==> config.mk <==
export PLATFORM = asap7
export DESIGN_NAME = ex_muldiv_flat
export DESIGN_NICKNAME = d
export VERILOG_FILES = /design/src/rtl/muldiv_pkg.sv /design/src/rtl/ex_muldiv_if.sv /design/src/rtl/muldiv_step.sv /design/src/rtl/ex_muldiv.sv /design/src/flat_wrapper.sv
export SDC_FILE = /design/constraint.sdc
export NUM_CORES = 1
export LEC_CHECK = 0
export BUFFER_PORTS_ARGS = -buffer_cell BUFx2_ASAP7_75t_R
export CAP_MARGIN = 0
export CORE_MARGIN = 1.2
export CORE_UTILIZATION = 50
export CORNER = BC
export CTS_CLUSTER_DIAMETER = 10
export DETAILED_ROUTE_END_ITERATION = 8
export PLACE_DENSITY = 0.69
export SLEW_MARGIN = 20
export SYNTH_ARGS = -nofsm -noshare
export SYNTH_HDL_FRONTEND = slang
export SYNTH_SLANG_ARGS = --single-unit
==> constraint.sdc <==
# times in ps, capacitances in fF
create_clock -name clock -period 740 [get_ports clock]
set_input_delay 74 -clock clock [delete_from_list [all_inputs] [get_ports clock]]
set_output_delay 74 -clock clock [all_outputs]
set_load 1 [all_outputs]
==> src/rtl/muldiv_pkg.sv <==
// Purpose: shared op/state encodings and default sizing for the EX-stage mul/div unit.
// Latency: n/a (types, constants and helper functions only).
// Backpressure: n/a.
package muldiv_pkg;

    localparam int DEF_WIDTH = 32;
    localparam int DEF_CNT_W = 6;

    typedef enum logic [1:0] {
        OP_MULT  = 2'b00,
        OP_MULTU = 2'b01,
        OP_DIV   = 2'b10,
        OP_DIVU  = 2'b11
    } op_e;

    typedef enum logic [1:0] {
        ST_IDLE = 2'b00,
        ST_BUSY = 2'b01,
        ST_FIX  = 2'b10,
        ST_DONE = 2'b11
    } state_e;

    function automatic logic is_div(input op_e o);
        return (o == OP_DIV) || (o == OP_DIVU);
    endfunction

    function automatic logic is_signed_op(input op_e o);
        return (o == OP_MULT) || (o == OP_DIV);
    endfunction

endpackage

==> src/rtl/ex_muldiv_if.sv <==
// Purpose: ID/EX-side request bundle and HI/LO result bundle of the mul/div unit.
// Latency: n/a (wires only).
// Backpressure: hold_pipe from the slave freezes the master's latch contents.
interface ex_muldiv_if #(parameter int WIDTH = 32);
    logic             start;
    logic [1:0]       op;
    logic [WIDTH-1:0] bus_a_in;
    logic [WIDTH-1:0] bus_b_in;
    logic             flush;
    logic             hold_pipe;
    logic             busy;
    logic             done;
    logic             div_by_zero;
    logic [WIDTH-1:0] hi_out;
    logic [WIDTH-1:0] lo_out;

    modport master (
        output start, op, bus_a_in, bus_b_in, flush,
        input  hold_pipe, busy, done, div_by_zero, hi_out, lo_out
    );

    modport slave (
        input  start, op, bus_a_in, bus_b_in, flush,
        output hold_pipe, busy, done, div_by_zero, hi_out, lo_out
    );
endinterface

==> src/rtl/muldiv_step.sv <==
// Purpose: one radix-2 iteration: shift-add for multiply, restoring shift-subtract for divide.
// Latency: combinational.
// Backpressure: none; the caller decides when to register the outputs.
module muldiv_step
    import muldiv_pkg::*;
#(
    parameter int WIDTH = DEF_WIDTH
) (
    input  logic                 div_mode,
    input  logic [2*WIDTH-1:0]   prod_in,    // mul: running product; div: remainder in low word
    input  logic [2*WIDTH-1:0]   mcand_in,   // mul: shifted multiplicand; div: divisor in low word
    input  logic [WIDTH-1:0]     mq_in,      // mul: remaining multiplier; div: dividend/quotient
    output logic [2*WIDTH-1:0]   prod_out,
    output logic [2*WIDTH-1:0]   mcand_out,
    output logic [WIDTH-1:0]     mq_out
);

    logic [WIDTH:0] shifted;
    logic [WIDTH:0] diff;

    // Single iteration; the divide trial difference is negative exactly when bit WIDTH is set
    // because the partial remainder is always below the divisor.
    always_comb begin
        shifted   = {prod_in[WIDTH-1:0], mq_in[WIDTH-1]};
        diff      = shifted - {1'b0, mcand_in[WIDTH-1:0]};
        prod_out  = prod_in;
        mcand_out = mcand_in;
        mq_out    = mq_in;
        if (div_mode) begin
            prod_out = {{WIDTH{1'b0}}, (diff[WIDTH] ? shifted[WIDTH-1:0] : diff[WIDTH-1:0])};
            mq_out   = {mq_in[WIDTH-2:0], ~diff[WIDTH]};
        end else begin
            prod_out  = prod_in + (mq_in[0] ? mcand_in : {2*WIDTH{1'b0}});
            mcand_out = mcand_in << 1;
            mq_out    = mq_in >> 1;
        end
    end

endmodule

==> src/rtl/ex_muldiv.sv <==
// Purpose: iterative MULT/MULTU/DIV/DIVU unit at the ID/EX latch output; MULDIV_EARLY_OUT_EN ends multiplies early.
// Latency: start cycle + WIDTH busy + fix + done = done in cycle WIDTH+2; zero divisor done in cycle 2.
// Backpressure: hold_pipe freezes ID/EX and earlier latches from start through FIX; low in DONE.
module ex_muldiv
    import muldiv_pkg::*;
#(
    parameter int WIDTH = DEF_WIDTH,
    parameter int CNT_W = DEF_CNT_W
) (
    input  logic        clock,
    input  logic        reset_n,
    ex_muldiv_if.slave  mdu
);

    state_e               state_q, state_d;
    logic [CNT_W-1:0]     cnt_q;
    op_e                  op_q;
    logic                 nsign_q;    // product / quotient sign
    logic                 rsign_q;    // remainder sign
    logic                 dz_q;
    logic [2*WIDTH-1:0]   prod_q, mcand_q, prod_nx, mcand_nx, mul_res;
    logic [WIDTH-1:0]     mq_q, mq_nx, hi_q, lo_q;
    logic [WIDTH-1:0]     a_mag, b_mag, quo_res, rem_res;
    op_e                  op_in;
    logic                 in_div, in_sgn, b_zero;

    assign op_in  = op_e'(mdu.op);
    assign in_div = is_div(op_in);
    assign in_sgn = is_signed_op(op_in);
    assign b_zero = (mdu.bus_b_in == '0);

    // Operand magnitudes; the most negative value maps onto itself, which is its correct unsigned magnitude.
    always_comb begin
        a_mag = (in_sgn && mdu.bus_a_in[WIDTH-1]) ? -mdu.bus_a_in : mdu.bus_a_in;
        b_mag = (in_sgn && mdu.bus_b_in[WIDTH-1]) ? -mdu.bus_b_in : mdu.bus_b_in;
    end

    muldiv_step #(.WIDTH(WIDTH)) u_step (
        .div_mode  (is_div(op_q)),
        .prod_in   (prod_q),
        .mcand_in  (mcand_q),
        .mq_in     (mq_q),
        .prod_out  (prod_nx),
        .mcand_out (mcand_nx),
        .mq_out    (mq_nx)
    );

    // Sign-corrected results, consumed only on the FIX edge.
    always_comb begin
        mul_res = nsign_q ? -prod_q : prod_q;
        quo_res = nsign_q ? -mq_q : mq_q;
        rem_res = rsign_q ? -prod_q[WIDTH-1:0] : prod_q[WIDTH-1:0];
    end

    // State register.
    always_ff @(posedge clock) begin
        if (!reset_n) state_q <= ST_IDLE;
        else          state_q <= state_d;
    end

    // Next-state: flush overrides everything; DONE never re-accepts the still-latched start.
    always_comb begin
        state_d = state_q;
        case (state_q)
            ST_IDLE: if (mdu.start) state_d = (in_div && b_zero) ? ST_FIX : ST_BUSY;
            ST_BUSY: begin
                if (cnt_q == CNT_W'(WIDTH-1)) state_d = ST_FIX;
`ifdef MULDIV_EARLY_OUT_EN
                else if (!is_div(op_q) && (mq_nx == '0)) state_d = ST_FIX;
`endif
            end
            ST_FIX:  state_d = ST_DONE;
            default: state_d = ST_IDLE;
        endcase
        if (mdu.flush) state_d = ST_IDLE;
    end

    // Outputs: status is forced low while reset is asserted, even before the reset edge.
    always_comb begin
        mdu.busy        = reset_n && (state_q != ST_IDLE);
        mdu.hold_pipe   = reset_n && (((state_q == ST_IDLE) && mdu.start && !mdu.flush) ||
                                      (state_q == ST_BUSY) || (state_q == ST_FIX));
        mdu.done        = reset_n && (state_q == ST_DONE);
        mdu.div_by_zero = reset_n && (state_q == ST_DONE) && dz_q;
        mdu.hi_out      = hi_q;
        mdu.lo_out      = lo_q;
    end

    // Datapath: load operands on start, iterate in BUSY, commit HI/LO in FIX; flush freezes all of it.
    always_ff @(posedge clock) begin
        if (!reset_n) begin
            cnt_q   <= '0;
            op_q    <= OP_MULT;
            nsign_q <= 1'b0;
            rsign_q <= 1'b0;
            dz_q    <= 1'b0;
            prod_q  <= '0;
            mcand_q <= '0;
            mq_q    <= '0;
            hi_q    <= '0;
            lo_q    <= '0;
        end else if (!mdu.flush) begin
            case (state_q)
                ST_IDLE: if (mdu.start) begin
                    op_q    <= op_in;
                    cnt_q   <= '0;
                    nsign_q <= in_sgn && (mdu.bus_a_in[WIDTH-1] ^ mdu.bus_b_in[WIDTH-1]);
                    rsign_q <= in_sgn && mdu.bus_a_in[WIDTH-1];
                    mcand_q <= {{WIDTH{1'b0}}, (in_div ? b_mag : a_mag)};
                    if (in_div && b_zero) begin
                        dz_q   <= 1'b1;
                        prod_q <= {{WIDTH{1'b0}}, mdu.bus_a_in};
                        mq_q   <= '1;
                    end else begin
                        dz_q   <= 1'b0;
                        prod_q <= '0;
                        mq_q   <= in_div ? a_mag : b_mag;
                    end
                end
                ST_BUSY: begin
                    prod_q  <= prod_nx;
                    mcand_q <= mcand_nx;
                    mq_q    <= mq_nx;
                    cnt_q   <= cnt_q + 1'b1;
                end
                ST_FIX: begin
                    if (dz_q) begin
                        hi_q <= prod_q[WIDTH-1:0];
                        lo_q <= mq_q;
                    end else if (is_div(op_q)) begin
                        hi_q <= rem_res;
                        lo_q <= quo_res;
                    end else begin
                        hi_q <= mul_res[2*WIDTH-1:WIDTH];
                        lo_q <= mul_res[WIDTH-1:0];
                    end
                end
                default: ;
            endcase
        end
    end

endmodule

==> src/flat_wrapper.sv <==
// flat-port wrapper written by rule: the top's interface ports become plain ports
module ex_muldiv_flat import muldiv_pkg::*;
#(
    parameter int WIDTH = DEF_WIDTH,
    parameter int CNT_W = DEF_CNT_W
)
  (clock, reset_n, mdu_start, mdu_op, mdu_bus_a_in, mdu_bus_b_in, mdu_flush, mdu_hold_pipe, mdu_busy, mdu_done, mdu_div_by_zero, mdu_hi_out, mdu_lo_out);
  ex_muldiv_if #(.WIDTH(WIDTH)) mdu_i ();
  input  logic clock;
  input  logic reset_n;
  input wire logic [$bits(mdu_i.start)-1:0] mdu_start;
  input wire logic [$bits(mdu_i.op)-1:0] mdu_op;
  input wire logic [$bits(mdu_i.bus_a_in)-1:0] mdu_bus_a_in;
  input wire logic [$bits(mdu_i.bus_b_in)-1:0] mdu_bus_b_in;
  input wire logic [$bits(mdu_i.flush)-1:0] mdu_flush;
  output wire logic [$bits(mdu_i.hold_pipe)-1:0] mdu_hold_pipe;
  output wire logic [$bits(mdu_i.busy)-1:0] mdu_busy;
  output wire logic [$bits(mdu_i.done)-1:0] mdu_done;
  output wire logic [$bits(mdu_i.div_by_zero)-1:0] mdu_div_by_zero;
  output wire logic [$bits(mdu_i.hi_out)-1:0] mdu_hi_out;
  output wire logic [$bits(mdu_i.lo_out)-1:0] mdu_lo_out;
  assign mdu_i.start = mdu_start;
  assign mdu_i.op = mdu_op;
  assign mdu_i.bus_a_in = mdu_bus_a_in;
  assign mdu_i.bus_b_in = mdu_bus_b_in;
  assign mdu_i.flush = mdu_flush;
  assign mdu_hold_pipe = mdu_i.hold_pipe;
  assign mdu_busy = mdu_i.busy;
  assign mdu_done = mdu_i.done;
  assign mdu_div_by_zero = mdu_i.div_by_zero;
  assign mdu_hi_out = mdu_i.hi_out;
  assign mdu_lo_out = mdu_i.lo_out;
  ex_muldiv #(.WIDTH(WIDTH), .CNT_W(CNT_W)) u_core (.clock(clock), .reset_n(reset_n), .mdu(mdu_i));
endmodule
# == Word level (Yosys, flattened, before mapping) ==
# Index checks and enable logic that the tools add are counted.
# totals
word_cells,92
out_inout_bits,68
in_bits,70
reg_bits,237
# op_classes
n_eq_ne,11
n_addsub,8
n_mux,31
n_reduce_logical,27
bitwise_logic,4
# op_table
cell,n
$mux 32,15
$mux 64,6
$pmux 64 s2,2
$neg 32->32,4
$add 64x64->64,1
$neg 64->64,1
$pmux 32 s2,1
$sub 33x32->33,1
$logic_not 32->1,1
$eq 2x2->1 const B,6
$pmux 6 s2,1
$logic_and 1x1->1,10
$add 6x1->6 const B,1
$eq 6x5->1 const B,1
$mux 2,3
$mux 6,1
$pmux 2 s3,1
$reduce_and 3->1,2
$logic_or 1x1->1,5
$logic_not 2->1,2
$ne 2x2->1 const B,2
$reduce_and 2->1,2
$reduce_and 4->1,1
$reduce_bool 2->1,2
7 further kinds,9

# == Longest topological paths before layout ==
# Gate-level depths: netlist of run 1.
# logic_depth
ltp_word,8
mapped_depth,21
ltp_nobuf,16

# == Modules after synthesis ==
# Synthesis of run 1 repeated with hierarchy kept, for this count alone.
# unflattened
hier_cells,4382
area_unflattened_um2,482.365
# by_module_without_submodules
module,area_each_um2,cells_per_inst,seq_area_each_um2,n_inst
ex_muldiv,253.240,2167,68.818,1
muldiv_step,229.125,2215,0.000,1

# == Worst setup path after synthesis of run 1 ==
# No wires, ideal clock.
# synth_path
path_kind,flip-flop to flip-flop
start,reg u_core.mq_q[0]
end,reg u_core.prod_q[58]
setup_time_ps,15.1
t_required_ps,724.9
synth_period_minus_slack_ps,526.9
path_buffers,7
path_stages_with_launch,22
arrival_ps,511.8
path_slack_ps,213.1
cell_sequence,DFFHQNx1 -> BUFx3 -> BUFx2 -> BUFx2 -> BUFx2 -> BUFx2 -> BUFx2 -> BUFx2 -> OR3x1 -> FAx1 -> INVx1 -> OR4x1 -> OA21x2 -> AO21x1 -> AO22x1 -> OA211x2 -> OA21x2 -> OA21x2 -> OA21x2 -> XNOR2x2 -> AND3x1 -> AO21x1
# synth_between
elab_chain_cells,4
# synth_rtl
item,line,rtl
"start, declared",ex_muldiv.sv:22,"logic [WIDTH-1:0] mq_q, mq_nx, hi_q, lo_q;"
"start signal, assigned",ex_muldiv.sv:117,mq_q <= in_div ? a_mag : b_mag;
"start signal, assigned",ex_muldiv.sv:123,mq_q <= mq_nx;
$mux 64,muldiv_step.sv:33,prod_out = prod_in + (mq_in[0] ? mcand_in : {2*WIDTH{1'b0}});
$add 64x64->64,muldiv_step.sv:33,
$mux 64,muldiv_step.sv:29,if (div_mode) begin
$pmux 64 s2,ex_muldiv.sv:103,case (state_q)
"end signal, assigned",ex_muldiv.sv:112,"prod_q <= {{WIDTH{1'b0}}, mdu.bus_a_in};"
"end signal, assigned",ex_muldiv.sv:121,prod_q <= prod_nx;
"end, declared",ex_muldiv.sv:21,"logic [2*WIDTH-1:0] prod_q, mcand_q, prod_nx, mcand_nx, mul_res;"
# No other way between the ends.
# A chain may end at the register's enable or synchronous reset.

# == Worst setup path after layout of run 1 ==
# layout_path
start,reg u_core.mq_q[0]
end,reg u_core.prod_q[63]
# Same word-level chain as after synthesis.

==> results of run 1 <==
==> stage by stage <==
step | power, W | cells | cell area, sq um | worst slack [ps] | hold WS [ps]
floorplan | 0.00114 | 3565 | 404 | 213 | 39.0
global placement | 0.00122 | 3662 | 401 | 283 | 40.6
global route | 0.00185 | 3704 | 413 | 268 | 11.1
CTS | 0.00180 | 3703 | 412 | 283 | 9.76
detailed placement | 0.00122 | 3662 | 401 | 284 | 41.2
finish | 0.00182 | 3704 | 413 | 255 | 12.2
==> registers in the layout, summed over array words and instances, names as in the netlist <==
signal and flops:
u_core.cnt_q 6, u_core.dz_q 1, u_core.mcand_q 64, u_core.mdu.hi_out 32, u_core.mdu.lo_out 32, u_core.mq_q 32, u_core.nsign_q 1, u_core.op_q 1
u_core.prod_q 64, u_core.rsign_q 1, u_core.state_q 2
==> Yosys cell counts, drive strengths merged (81+ instances only) <==
| library cell | number | area share |
|---|---|---|
| AOI21 | 81 | 0.023 |
| AO21 | 393 | 0.085 |
| OA211 | 198 | 0.057 |
| OR2 | 114 | 0.025 |
| DFFHQN | 236 | 0.17 |
| NAND2 | 189 | 0.041 |
| BUF | 327 | 0.059 |
| AND2 | 255 | 0.055 |
| XNOR2 | 317 | 0.13 |
| OR3 | 144 | 0.031 |
| AND3 | 159 | 0.034 |
| NOR2 | 146 | 0.032 |
| INV | 243 | 0.026 |
| OA21 | 235 | 0.059 |
==> worst register-to-register path: stages, from the launching register on <==
cell	delay, ps
DFFHQNx3	72
BUFx6f	30
BUFx16f	60
OR2x2	69
NAND2x1	13
AND4x1	33
AND2x2	21
AO21x1	27
AOI211x1	19
OA211x2	38
AO211x2	21
OA21x2	19
XNOR2x2	22
AND3x1	18
AO21x1	12
==> layer usage <==
metal,wire length (um),global-route usage,vias up
M7,0,0,-
M6,0,0,0
M5,281,0.0225,0
M4,1700,0.0476,221
M3,5460,0.273,2752
M2,4390,0.346,18600
M1,-,-,12300
==> worst min-delay path by stage <==
| stage | start | end | slack [ps] |
|---|---|---|---|
| 4_1_cts | mdu_flush | u_core.state_q[0] | 10 |
| 5_1_grt | mdu_flush | u_core.state_q[0] | 11 |
| 3_3_place_gp | u_core.mdu.hi_out[1] | u_core.mdu.hi_out[1] | 41 |
| 6_report | mdu_flush | u_core.state_q[0] | 12 |
| 3_5_place_dp | u_core.mdu.lo_out[15] | u_core.mdu.lo_out[15] | 41 |
| 2_1_floorplan | u_core.mdu.lo_out[15] | u_core.mdu.lo_out[15] | 39 |
==> cell type report <==
type	count	share of cell area
clock inverters	15	0.0104
clock buffers	26	0.0182
inverters	243	0.0258
repair buffers	164	0.0308
flip-flops and latches	236	0.167
well taps	261	0.0184
multi-input cells	2759	0.729
==> cell families (layout without fill, tap and decap cells) <==
group	Yosys count	count (layout)	synth area share
compound gates	1190	1190	0.325
xor+xnor	355	355	0.141
fa+ha+maj	54	54	0.0181
buf+inv	570	448	0.0857
flops	236	236	0.170
simple gates	1160	1160	0.261
==> power groups by stage <==
stage	Combinational (W)	Clock (W)	Sequential, W
floorplan	0.000598	0	0.000539
global placement	0.000632	0	0.000584
detailed placement	0.000632	0	0.000584
CTS	0.000633	0.000600	0.000569
global route	0.000661	0.000616	0.000571
finish	0.000645	0.000600	0.000570
==> cell usage in the layout (no fill, tap or decap), drive strengths merged, types with 9 or more instances in the layout <==
cell,netlist,routed
AND2,255,255
AND3,159,159
AND4,51,51
AND5,16,16
AO21,393,393
AO22,18,18
AO221,42,42
AO32,39,39
AOI21,81,81
AOI211,27,27
BUF,327,190
CKINVDC,0,9
DFFHQN,236,236
INV,243,249
MAJ,51,51
NAND2,189,189
NOR2,146,146
OA21,235,235
OA211,198,198
OAI21,70,70
OAI22,42,42
OR2,114,114
OR3,144,144
OR4,51,51
OR5,24,24
XNOR2,317,317
XOR2,38,38
==> results.md, run 1 <==
- Crit path from: u_core.mq_q[0]
- Syn Area/Cell: 0.113 sq um
- Fmax: 2060 MHz
- Slew Viols, Final: 0
- Tcrit/Tclk final: 0.655
- Async set or reset register ratio after synthesis: 0
- Htree depth: 1
- Outcome: finished, final reports clean
- Post-Synthesis Cells: 3565
- Slowest-stage cell, CP: DFFHQNx3
- Seq/Total Area, Yosys: 0.170
- Routed WL per cell: 3.20 um
- YS warnings: 1
- Max_cap viols: 0
- Relative slew slack: 0.254
- Seq cells post-synth: 236
- Hpwl dp: 8.78 mm
- Worst path bufs/invs: 2
- Final global-route overflow total: 0
- Buffer levels on the longest clock path: 3
- I/O Buffers: 137
- Seq. cell area: 68.9 sq um
- Number of remaining DRC errors: 0
- Clk slew on worst S/H paths: 14 ps
- Comb pwr share: 0.355
- All-layer global routing usage: 0.142
- R2r setup slk: 255 ps
- Setup TNS: 0 ps
- FF-to-FF Start: u_core.mq_q[0]
- Critical path peak fanout: 60
- Pre-Repair DR Iteration Count: 6
- Root Driver: BUFx8
- CTS tree: built
- Crit path depth: 14
- Largest net degree at the start of global routing: 113
- Hold Buf Count CTS: 0
- Reg2reg end: u_core.prod_q[63]
- Worst R2R Path Depth: 14
- Drt initial violations: 996
- I/O pins: 138
- Hold path cells: 2
- Post-Syn Nets: 3638
- Area of the multi-input gates: 301 sq um
- Post-CTS Setup Repair Bufs: 0
- RSZ-0062 raised after global routing: false
- Standard-cell rows: 104
- Final core occ: 0.518
- Worst EP arrival: 546 ps
- Diode count: 0
- Tightest Pin Transition: 239 ps
- Class of the worst hold path: in2reg
- CTS Buf Count: 23
- Core ar.: 796 sq um
- Routed vias: 33.9k
- Final Hold Fails: 0
- Final wirelength: 11.8 mm
- PwrDens: 4400 nW/um^2
- Post-route minimum period: 485 ps
- Cell variety after synth: 45
- Worst Clk Skew: 11.8 ps
- Global-route wire length before repair: 17.0 mm
- Width of the die: 30.8 um
- Setup violators final: 0
- Crit. End Element: flip-flop
- Clock sink count: 236
- Clock power frac: 0.330
- Delay-heaviest family, CP: compound AO/OA/AOI/OAI gates
- Antenna-violating nets left: 0
- Clock latency on the worst-skew pair: 76 ps
- Crit path cell chain: BUFx6f > BUFx16f > OR2x2 > NAND2x1 > AND4x1 > AND2x2 > AO21x1 > AOI211x1 > OA211x2 > AO211x2 > OA21x2 > XNOR2x2 > AND3x1 > AO21x1
- Initial Utilization: 0.508
- Critical path class: reg2reg
- Vias in the first global route: 27.9k
- Synth-to-layout area growth: 2.08%
- WP data required: 801 ps
- GP Congestion: 0.631
- Sw Pwr: 0.000651 W
- Post-synth top flop: DFFHQNx1
- Crit start category: flip-flop
- Reg power frac: 0.314
- Cell Area, Synth: 404 sq um
- Post-DR vias/cell: 9.15
- Die Ht: 30.8 um
- Layout Nets: 3500
- PostCTS Resize Cnt: 0
- Die area: 951 sq um
- Fillers: 4345
- CP dominant cell by count: AO21x1
- Sw frac: 0.358
- Static leakage: 299 nW
- Int Power: 0.00116 W
- Critical Path End: u_core.prod_q[63]
- Max rail drop VDD: 2490 uV
- Share of post-route cells with drive strength above 1: 0.425
- CP max stage delay: 72 ps
(Power assumes the default switching activity.)
==> run 2, diff against run 1 <==
Settings changed: PLACE_DENSITY 0.69 to 0.72.
Clock period 740 ps to 420 ps, I/O delays scaled along.
==> run 2 against run 1 <==
- the flow now finishes with violations (negative setup slack)
- non-clock buffer count up 138
- utilization increased by 1.7 points
- die area unchanged
- wire length decreased by 0.84%
- register-to-register slack worse by 260 ps
- largest cell class unchanged
==> results.md, run 2 (synthesis gave the netlist of run 1 again) <==
- Worst Clk Skew: 11.5 ps (was 11.8 ps)
- Fin worst setup slack: -1.23 ps (was 255 ps)
- Most frequent cells in the layout: 392 x AO21x1, 315 x XNOR2x2, 255 x AND2x2 (unchanged)
- Clock sink count: 236 (unchanged)
- R2r setup slk: -1 ps (was 255 ps)
- Width of the die: 30.8 um (unchanged)
- Relative slew slack: 0.252 (was 0.254)
- WP data required: 483 ps (was 801 ps)
- Hpwl dp: 9.04 mm (was 8.78 mm)
- Fillers: 4376 (was 4345)
- Outcome: finished, violations left (was finished, final reports clean)
- Worst path bufs/invs: 2 (unchanged)
- Crit. End Element: flip-flop (unchanged)
- Post-DR vias/cell: 8.96 (was 9.15)
- Die area: 951 sq um (unchanged)
- CTS tree: built (unchanged)
- Max_cap viols: 0 (unchanged)
- Most common cell after layout, fill and taps aside: AO21x1 (unchanged)
- Tcrit/Tclk final: 1.00 (was 0.655)
- Slew Viols, Final: 0 (unchanged)
- FF-to-FF Start: u_core.mq_q[0] (unchanged)
- Most used routing layer: M2 (unchanged)
- Static leakage: 315 nW (was 299 nW)
- Seq. cell area: 68.9 sq um (unchanged)
- GRT M4 Usage: 0.0462 (was 0.0476)
- Final core occ: 0.536 (was 0.518)
- Pre-Repair DR Iteration Count: 5 (was 6)
- Regs by FF count: u_core.mcand_q: 64 flops, u_core.prod_q: 64 flops (unchanged)
- I/O pins: 138 (unchanged)
- Critical path class: reg2reg (unchanged)
- Crit start category: flip-flop (unchanged)
- Hold EP: u_core.prod_q[17] (was u_core.state_q[0])
- Drt initial violations: 927 (was 996)
- Reg2reg end: u_core.prod_q[63] (unchanged)
- Worst R2R Path Depth: 14 (unchanged)
- Largest net degree at the start of global routing: 91 (was 113)
- Placement Setup Slack: 11.9 ps (was 284 ps)
- Clk slew on worst S/H paths: 17 ps (was 14 ps)
- CTS Buf Count: 22 (was 23)
- Number of remaining DRC errors: 0 (unchanged)
- Share of post-route cells with drive strength above 1: 0.447 (was 0.425)
- Delay-heaviest family, CP: compound AO/OA/AOI/OAI gates (unchanged)
- All-layer global routing usage: 0.141 (was 0.142)
- M2 GRT Util: 0.337 (was 0.346)
- Max rail drop VDD: 5700 uV (was 2490 uV)
- Routed WL per cell: 3.06 um (was 3.20 um)
- Final Non-Filler Cells: 3841 (was 3704)
- Global-route wire length before repair: 17.1 mm (was 17.0 mm)
- M3 Resource Use GR: 0.282 (was 0.273)
- Class of the worst hold path: in2reg (unchanged)
- Synth-to-layout area growth: 5.49% (was 2.08%)
- Failing checks: negative setup slack
- Htree depth: 1 (unchanged)
- Root Driver: BUFx8 (unchanged)
- CP max stage delay: 63 ps (was 72 ps)
- Final global-route overflow total: 0 (unchanged)
- PwrDens: 7570 nW/um^2 (was 4400 nW/um^2)
- Layout Nets: 3637 (was 3500)
- Standard-cell rows: 104 (unchanged)
- Worst hold start: mdu_bus_a_in[17] (was mdu_flush)
- Diode count: 0 (unchanged)
- Final Hold Fails: 0 (unchanged)
- Antenna-violating nets left: 0 (unchanged)
- Core ar.: 796 sq um (unchanged)
- Hold path cells: 3 (was 2)
- GP Congestion: 0.647 (was 0.631)
- Buffer levels on the longest clock path: 3 (unchanged)
- Die Ht: 30.8 um (unchanged)
- Routed vias: 34.4k (was 33.9k)
- Vias in the first global route: 29.0k (was 27.9k)
- Crit path cell chain: BUFx6f > BUFx24 > OR2x2 > NAND2x1 > AND4x1 > AND2x2 > AO21x1 > AOI211x1 > OA211x2 > AO211x2 > OA21x2 > XNOR2x2 > AND3x1 > AO21x1 (was BUFx6f > BUFx16f > OR2x2 > NAND2x1 > AND4x1 > AND2x2 > AO21x1 > AOI211x1 > OA211x2 > AO211x2 > OA21x2 > XNOR2x2 > AND3x1 > AO21x1)
- Final wirelength: 11.7 mm (was 11.8 mm)
- Slowest-stage cell, CP: DFFHQNx3 (unchanged)
- CP dominant cell by count: AO21x1 (unchanged)
- Setup violators final: 1 (was 0)
- Area of the multi-input gates: 301 sq um (about the same)
- Worst EP arrival: 484 ps (was 546 ps)
- Tightest Pin Transition: 239 ps (about the same)
- Fmax: 2370 MHz (was 2060 MHz)
- Placed instance count: 3793 (was 3662)
- Critical path peak fanout: 61 (was 60)
- RSZ-0062 raised after global routing: false (unchanged)
- Clock latency on the worst-skew pair: 77 ps (was 76 ps)
- Post-route minimum period: 421 ps (was 485 ps)
- Fin Hold WS: 3.19 ps (was 12.2 ps)
- I/O Buffers: 137 (unchanged)
- Initial Utilization: 0.508 (unchanged)
- Post-layout power: 0.00323 W (was 0.00182 W)
## run 2: what timing repair did
action / 4_1_cts / 5_1_grt
hold buffers: 7 / 1
setup buffers: 0 / 0
endpoints found under the setup margin: 0 / 2
gates resized for setup: 0 / 2
endpoints found under the hold margin: 5 / 1
## run 2: power breakdown
group          total, W  leakage, nW  internal (W)  switching, W
Clock           0.00105         9.92      0.000555      0.000491
Sequential     0.000966         38.9      0.000894     0.0000724
Combinational   0.00121          266      0.000628      0.000586
Total           0.00323          315       0.00208       0.00115
## run 2: how the worst max path moves through the flow
stage	start	to	slack [ps]	depth (start not counted)
after CTS	u_core.mq_q[0]	u_core.prod_q[63]	24	14
final	u_core.mq_q[0]	u_core.prod_q[63]	-1	14
after global routing	u_core.mq_q[0]	u_core.prod_q[63]	3	14
after detailed placement	mdu_bus_a_in[3]	u_core.mcand_q[30]	12	13
after global placement	mdu_bus_a_in[3]	u_core.mcand_q[30]	15	13
after floorplan	u_core.mq_q[0]	u_core.prod_q[52]	-30	21
## run 2: routing by layer
metal	share of wire	wire (um)	up-vias
M1	-	-	12500
M2	0.35	4130	18900
M3	0.47	5530	2775
M4	0.16	1870	220
M5	0.017	203	6
M6	0.00043	5	2
M7	0.00026	3	-
## run 2: per-stage QoR
stage	cell area (sq um)	TNS, ps
floorplan	405	-275
global placement	413	0
detailed placement	413	0
CTS	426	0
global route	426	0
finish	426	-1.23
## run 2: cell type report
class / instances / share of cell area
repair buffers: 302 / 0.0602
well taps: 261 / 0.0178
inverters: 243 / 0.0250
clock inverters: 16 / 0.0122
clock buffers: 24 / 0.0171
flip-flops and latches: 236 / 0.162
multi-input cells: 2759 / 0.706
## run 2: worst register-to-register path, stage delays in order (launching register included)
cell and delay, ps:
DFFHQNx3 63, BUFx6f 25, BUFx24 30, OR2x2 63, NAND2x1 12, AND4x1 32
AND2x2 20, AO21x1 25, AOI211x1 16, OA211x2 36, AO211x2 20, OA21x2 19
XNOR2x2 22, AND3x1 18, AO21x1 12
==> run 3, diff against run 2 <==
Settings changed: BUFFER_PORTS_ARGS -buffer_cell BUFx2_ASAP7_75t_R to -buffer_cell BUFx3_ASAP7_75t_R, CORE_UTILIZATION 50 to 55, PLACE_DENSITY 0.72 to 0.77.
==> run 3 against run 2 <==
- the flow now finishes without violations
- worst hold slack got worse by 0.35 ps
- critical path depth unchanged
- design area decreased by 0.17%
- cell count decreased by 0.49%
- clock skew increased by 0.50 ps
- sequential share of layout area about the same
- via count about the same
- non-clock buffer count decreased by 4
- total power decreased by 1.8%
- combinational power about the same
- critical path type unchanged
- largest cell class unchanged
- highest routed layer unchanged
==> results.md, run 3 (synthesis gave the netlist of run 1 again) <==
- Root Driver: BUFx8 (unchanged)
- Crit start category: flip-flop (unchanged)
- Synth-to-layout area growth: 5.32% (was 5.49%)
- Regs by FF count: u_core.mcand_q: 64 flops, u_core.prod_q: 64 flops (unchanged)
- Number of remaining DRC errors: 0 (unchanged)
- Hpwl dp: 8.87 mm (was 9.04 mm)
- Routed vias: 34.4k (about the same)
- Share of post-route cells with drive strength above 1: 0.446 (was 0.447)
- Tcrit/Tclk final: 0.967 (was 1.00)
- Pre-Repair DR Iteration Count: 6 (was 5)
- Hold Buf Count CTS: 13 (was 7)
- Post-layout power: 0.00317 W (was 0.00323 W)
- Diode count: 0 (unchanged)
- RSZ-0062 raised after global routing: false (unchanged)
- Width of the die: 29.5 um (was 30.8 um)
- FF-to-FF Start: u_core.mcand_q[1] (was u_core.mq_q[0])
- PwrDens: 7440 nW/um^2 (was 7570 nW/um^2)
- Max_cap viols: 0 (unchanged)
- Worst EP arrival: 468 ps (was 484 ps)
- Final core occ: 0.589 (was 0.536)
- Clock power frac: 0.312 (was 0.324)
- Largest net degree at the start of global routing: 88 (was 91)
- Routed WL per cell: 3.01 um (was 3.06 um)
- Fmax: 2460 MHz (was 2370 MHz)
- PostCTS Resize Cnt: 0 (unchanged)
- Sw frac: 0.359 (was 0.356)
- Buffer levels on the longest clock path: 3 (unchanged)
- Worst Clk Skew: 12.0 ps (was 11.5 ps)
- Die Ht: 29.5 um (was 30.8 um)
- Critical path peak fanout: 15 (was 61)
- Initial Utilization: 0.559 (was 0.508)
- CTS tree: built (unchanged)
- CTS Buf Count: 21 (was 22)
- Clock sink count: 236 (unchanged)
- Worst hold start: mdu_start (was mdu_bus_a_in[17])
- Setup violators final: 0 (was 1)
- Vias in the first global route: 28.9k (was 29.0k)
- Clock latency on the worst-skew pair: 76 ps (was 77 ps)
- Reg power frac: 0.304 (was 0.299)
- Int Power: 0.00203 W (was 0.00208 W)
- Crit path from: u_core.mcand_q[1] (was u_core.mq_q[0])
- Outcome: finished, final reports clean (was finished, violations left)
- Max rail drop VDD: 7640 uV (was 5700 uV)
- WL M2: 3.88 mm (was 4.13 mm)
- WP data required: 482 ps (was 483 ps)
- Clk slew on worst S/H paths: 14 ps (was 17 ps)
- Layout Nets: 3632 (was 3637)
- Comb pwr share: 0.384 (was 0.376)
- Most common cell after layout, fill and taps aside: AO21x1 (unchanged)
- Final global-route overflow total: 0 (unchanged)
- Die area: 871 sq um (was 951 sq um)
- Standard-cell rows: 99 (was 104)
- All-layer global routing usage: 0.152 (was 0.141)
- Core ar.: 723 sq um (was 796 sq um)
- Tightest Pin Transition: 182 ps (was 239 ps)
- I/O Buffers: 137 (unchanged)
- Sw Pwr: 0.00114 W (was 0.00115 W)
- Final wirelength: 11.5 mm (was 11.7 mm)
- Drt initial violations: 992 (was 927)
- Htree depth: 1 (unchanged)
- Fillers: 4019 (was 4376)
- GP Congestion: 0.641 (was 0.647)
- Wire length on M4: 1.96 mm (was 1.87 mm)
- Post-route minimum period: 406 ps (was 421 ps)
- Final Hold Fails: 0 (unchanged)
- Critical path class: reg2reg (unchanged)
- Global-route wire length before repair: 16.8 mm (was 17.1 mm)
- Post-DR vias/cell: 9.00 (was 8.96)
- M3 wire len: 5.43 mm (was 5.53 mm)
- Class of the worst hold path: in2reg (unchanged)
- Crit. End Element: flip-flop (unchanged)
- I/O pins: 138 (unchanged)
- Static leakage: 317 nW (was 315 nW)
- Antenna-violating nets left: 0 (unchanged)
- Most frequent cells in the layout: 392 x AO21x1, 315 x XNOR2x2, 268 x BUFx3 (was 392 x AO21x1, 315 x XNOR2x2, 255 x AND2x2)
- Post-CTS Setup Repair Bufs: 0 (unchanged)
- Relative slew slack: 0.431 (was 0.252)
- Slew Viols, Final: 0 (unchanged)
run 3: routing by layer:
metal,vias up,share of wire,GRT usage
M7,-,0.00017,0.000386
M6,2,0.00052,0
M5,6,0.021,0.0217
M4,221,0.17,0.0551
M3,2951,0.47,0.300
M2,18700,0.34,0.360
M1,12500,-,-
run 3: power groups by stage:
stage	Combinational, W	Clock (W)	Sequential, W
after detailed placement	0.00119	0	0.000989
after global routing	0.00125	0.00101	0.000964
after CTS	0.00120	0.000985	0.000962
after global placement	0.00119	0	0.000989
final	0.00122	0.000987	0.000963
after floorplan	0.00106	0	0.000949
run 3: cell type report:
class                      instances  area [sq um]  area share
tap                              248          7.23      0.0170
inverter                         243          10.7      0.0250
multi-input combinational       2759           301       0.707
clock inverter                    14          4.36      0.0102
clock buffer                      24          6.72      0.0158
timing repair buffer             298          26.9      0.0631
sequential                       236          68.9       0.162
run 3: path summary, 6_finish.rpt:
path | end | slack [ps] | cells past startpoint
min reg2reg | u_core.mdu.hi_out[1] | 41 | 1
max | u_core.prod_q[14] | 14 | 14
max reg2reg | u_core.prod_q[14] | 14 | 14
min | u_core.state_q[1] | 3 | 3
run 3: worst max-delay path: stages (launching register included):
cell and delay [ps]:
DFFHQNx1 49, INVx1 20, FAx1 28, MAJx2 24
OA211x2 21, OA21x2 23, AO211x2 30, AND4x1 28
NOR3x1 22, OR2x2 39, BUFx3 27, AND2x2 18
XNOR2x2 17, OR4x1 25, AND3x1 12
run 3: through the flow:
step / setup WS [ps] / instance area (sq um) / cells / hold WS (ps) / setup TNS, ps
floorplan: -29.8 / 405 / 3565 / 37.8 / -275
global placement: 25.6 / 414 / 3771 / 40.7 / 0
detailed placement: 21.7 / 414 / 3771 / 40.5 / 0
CTS: 23.5 / 426 / 3822 / 0.392 / 0
global route: 6.86 / 426 / 3822 / 0.410 / 0
finish: 13.9 / 426 / 3822 / 2.85 / 0
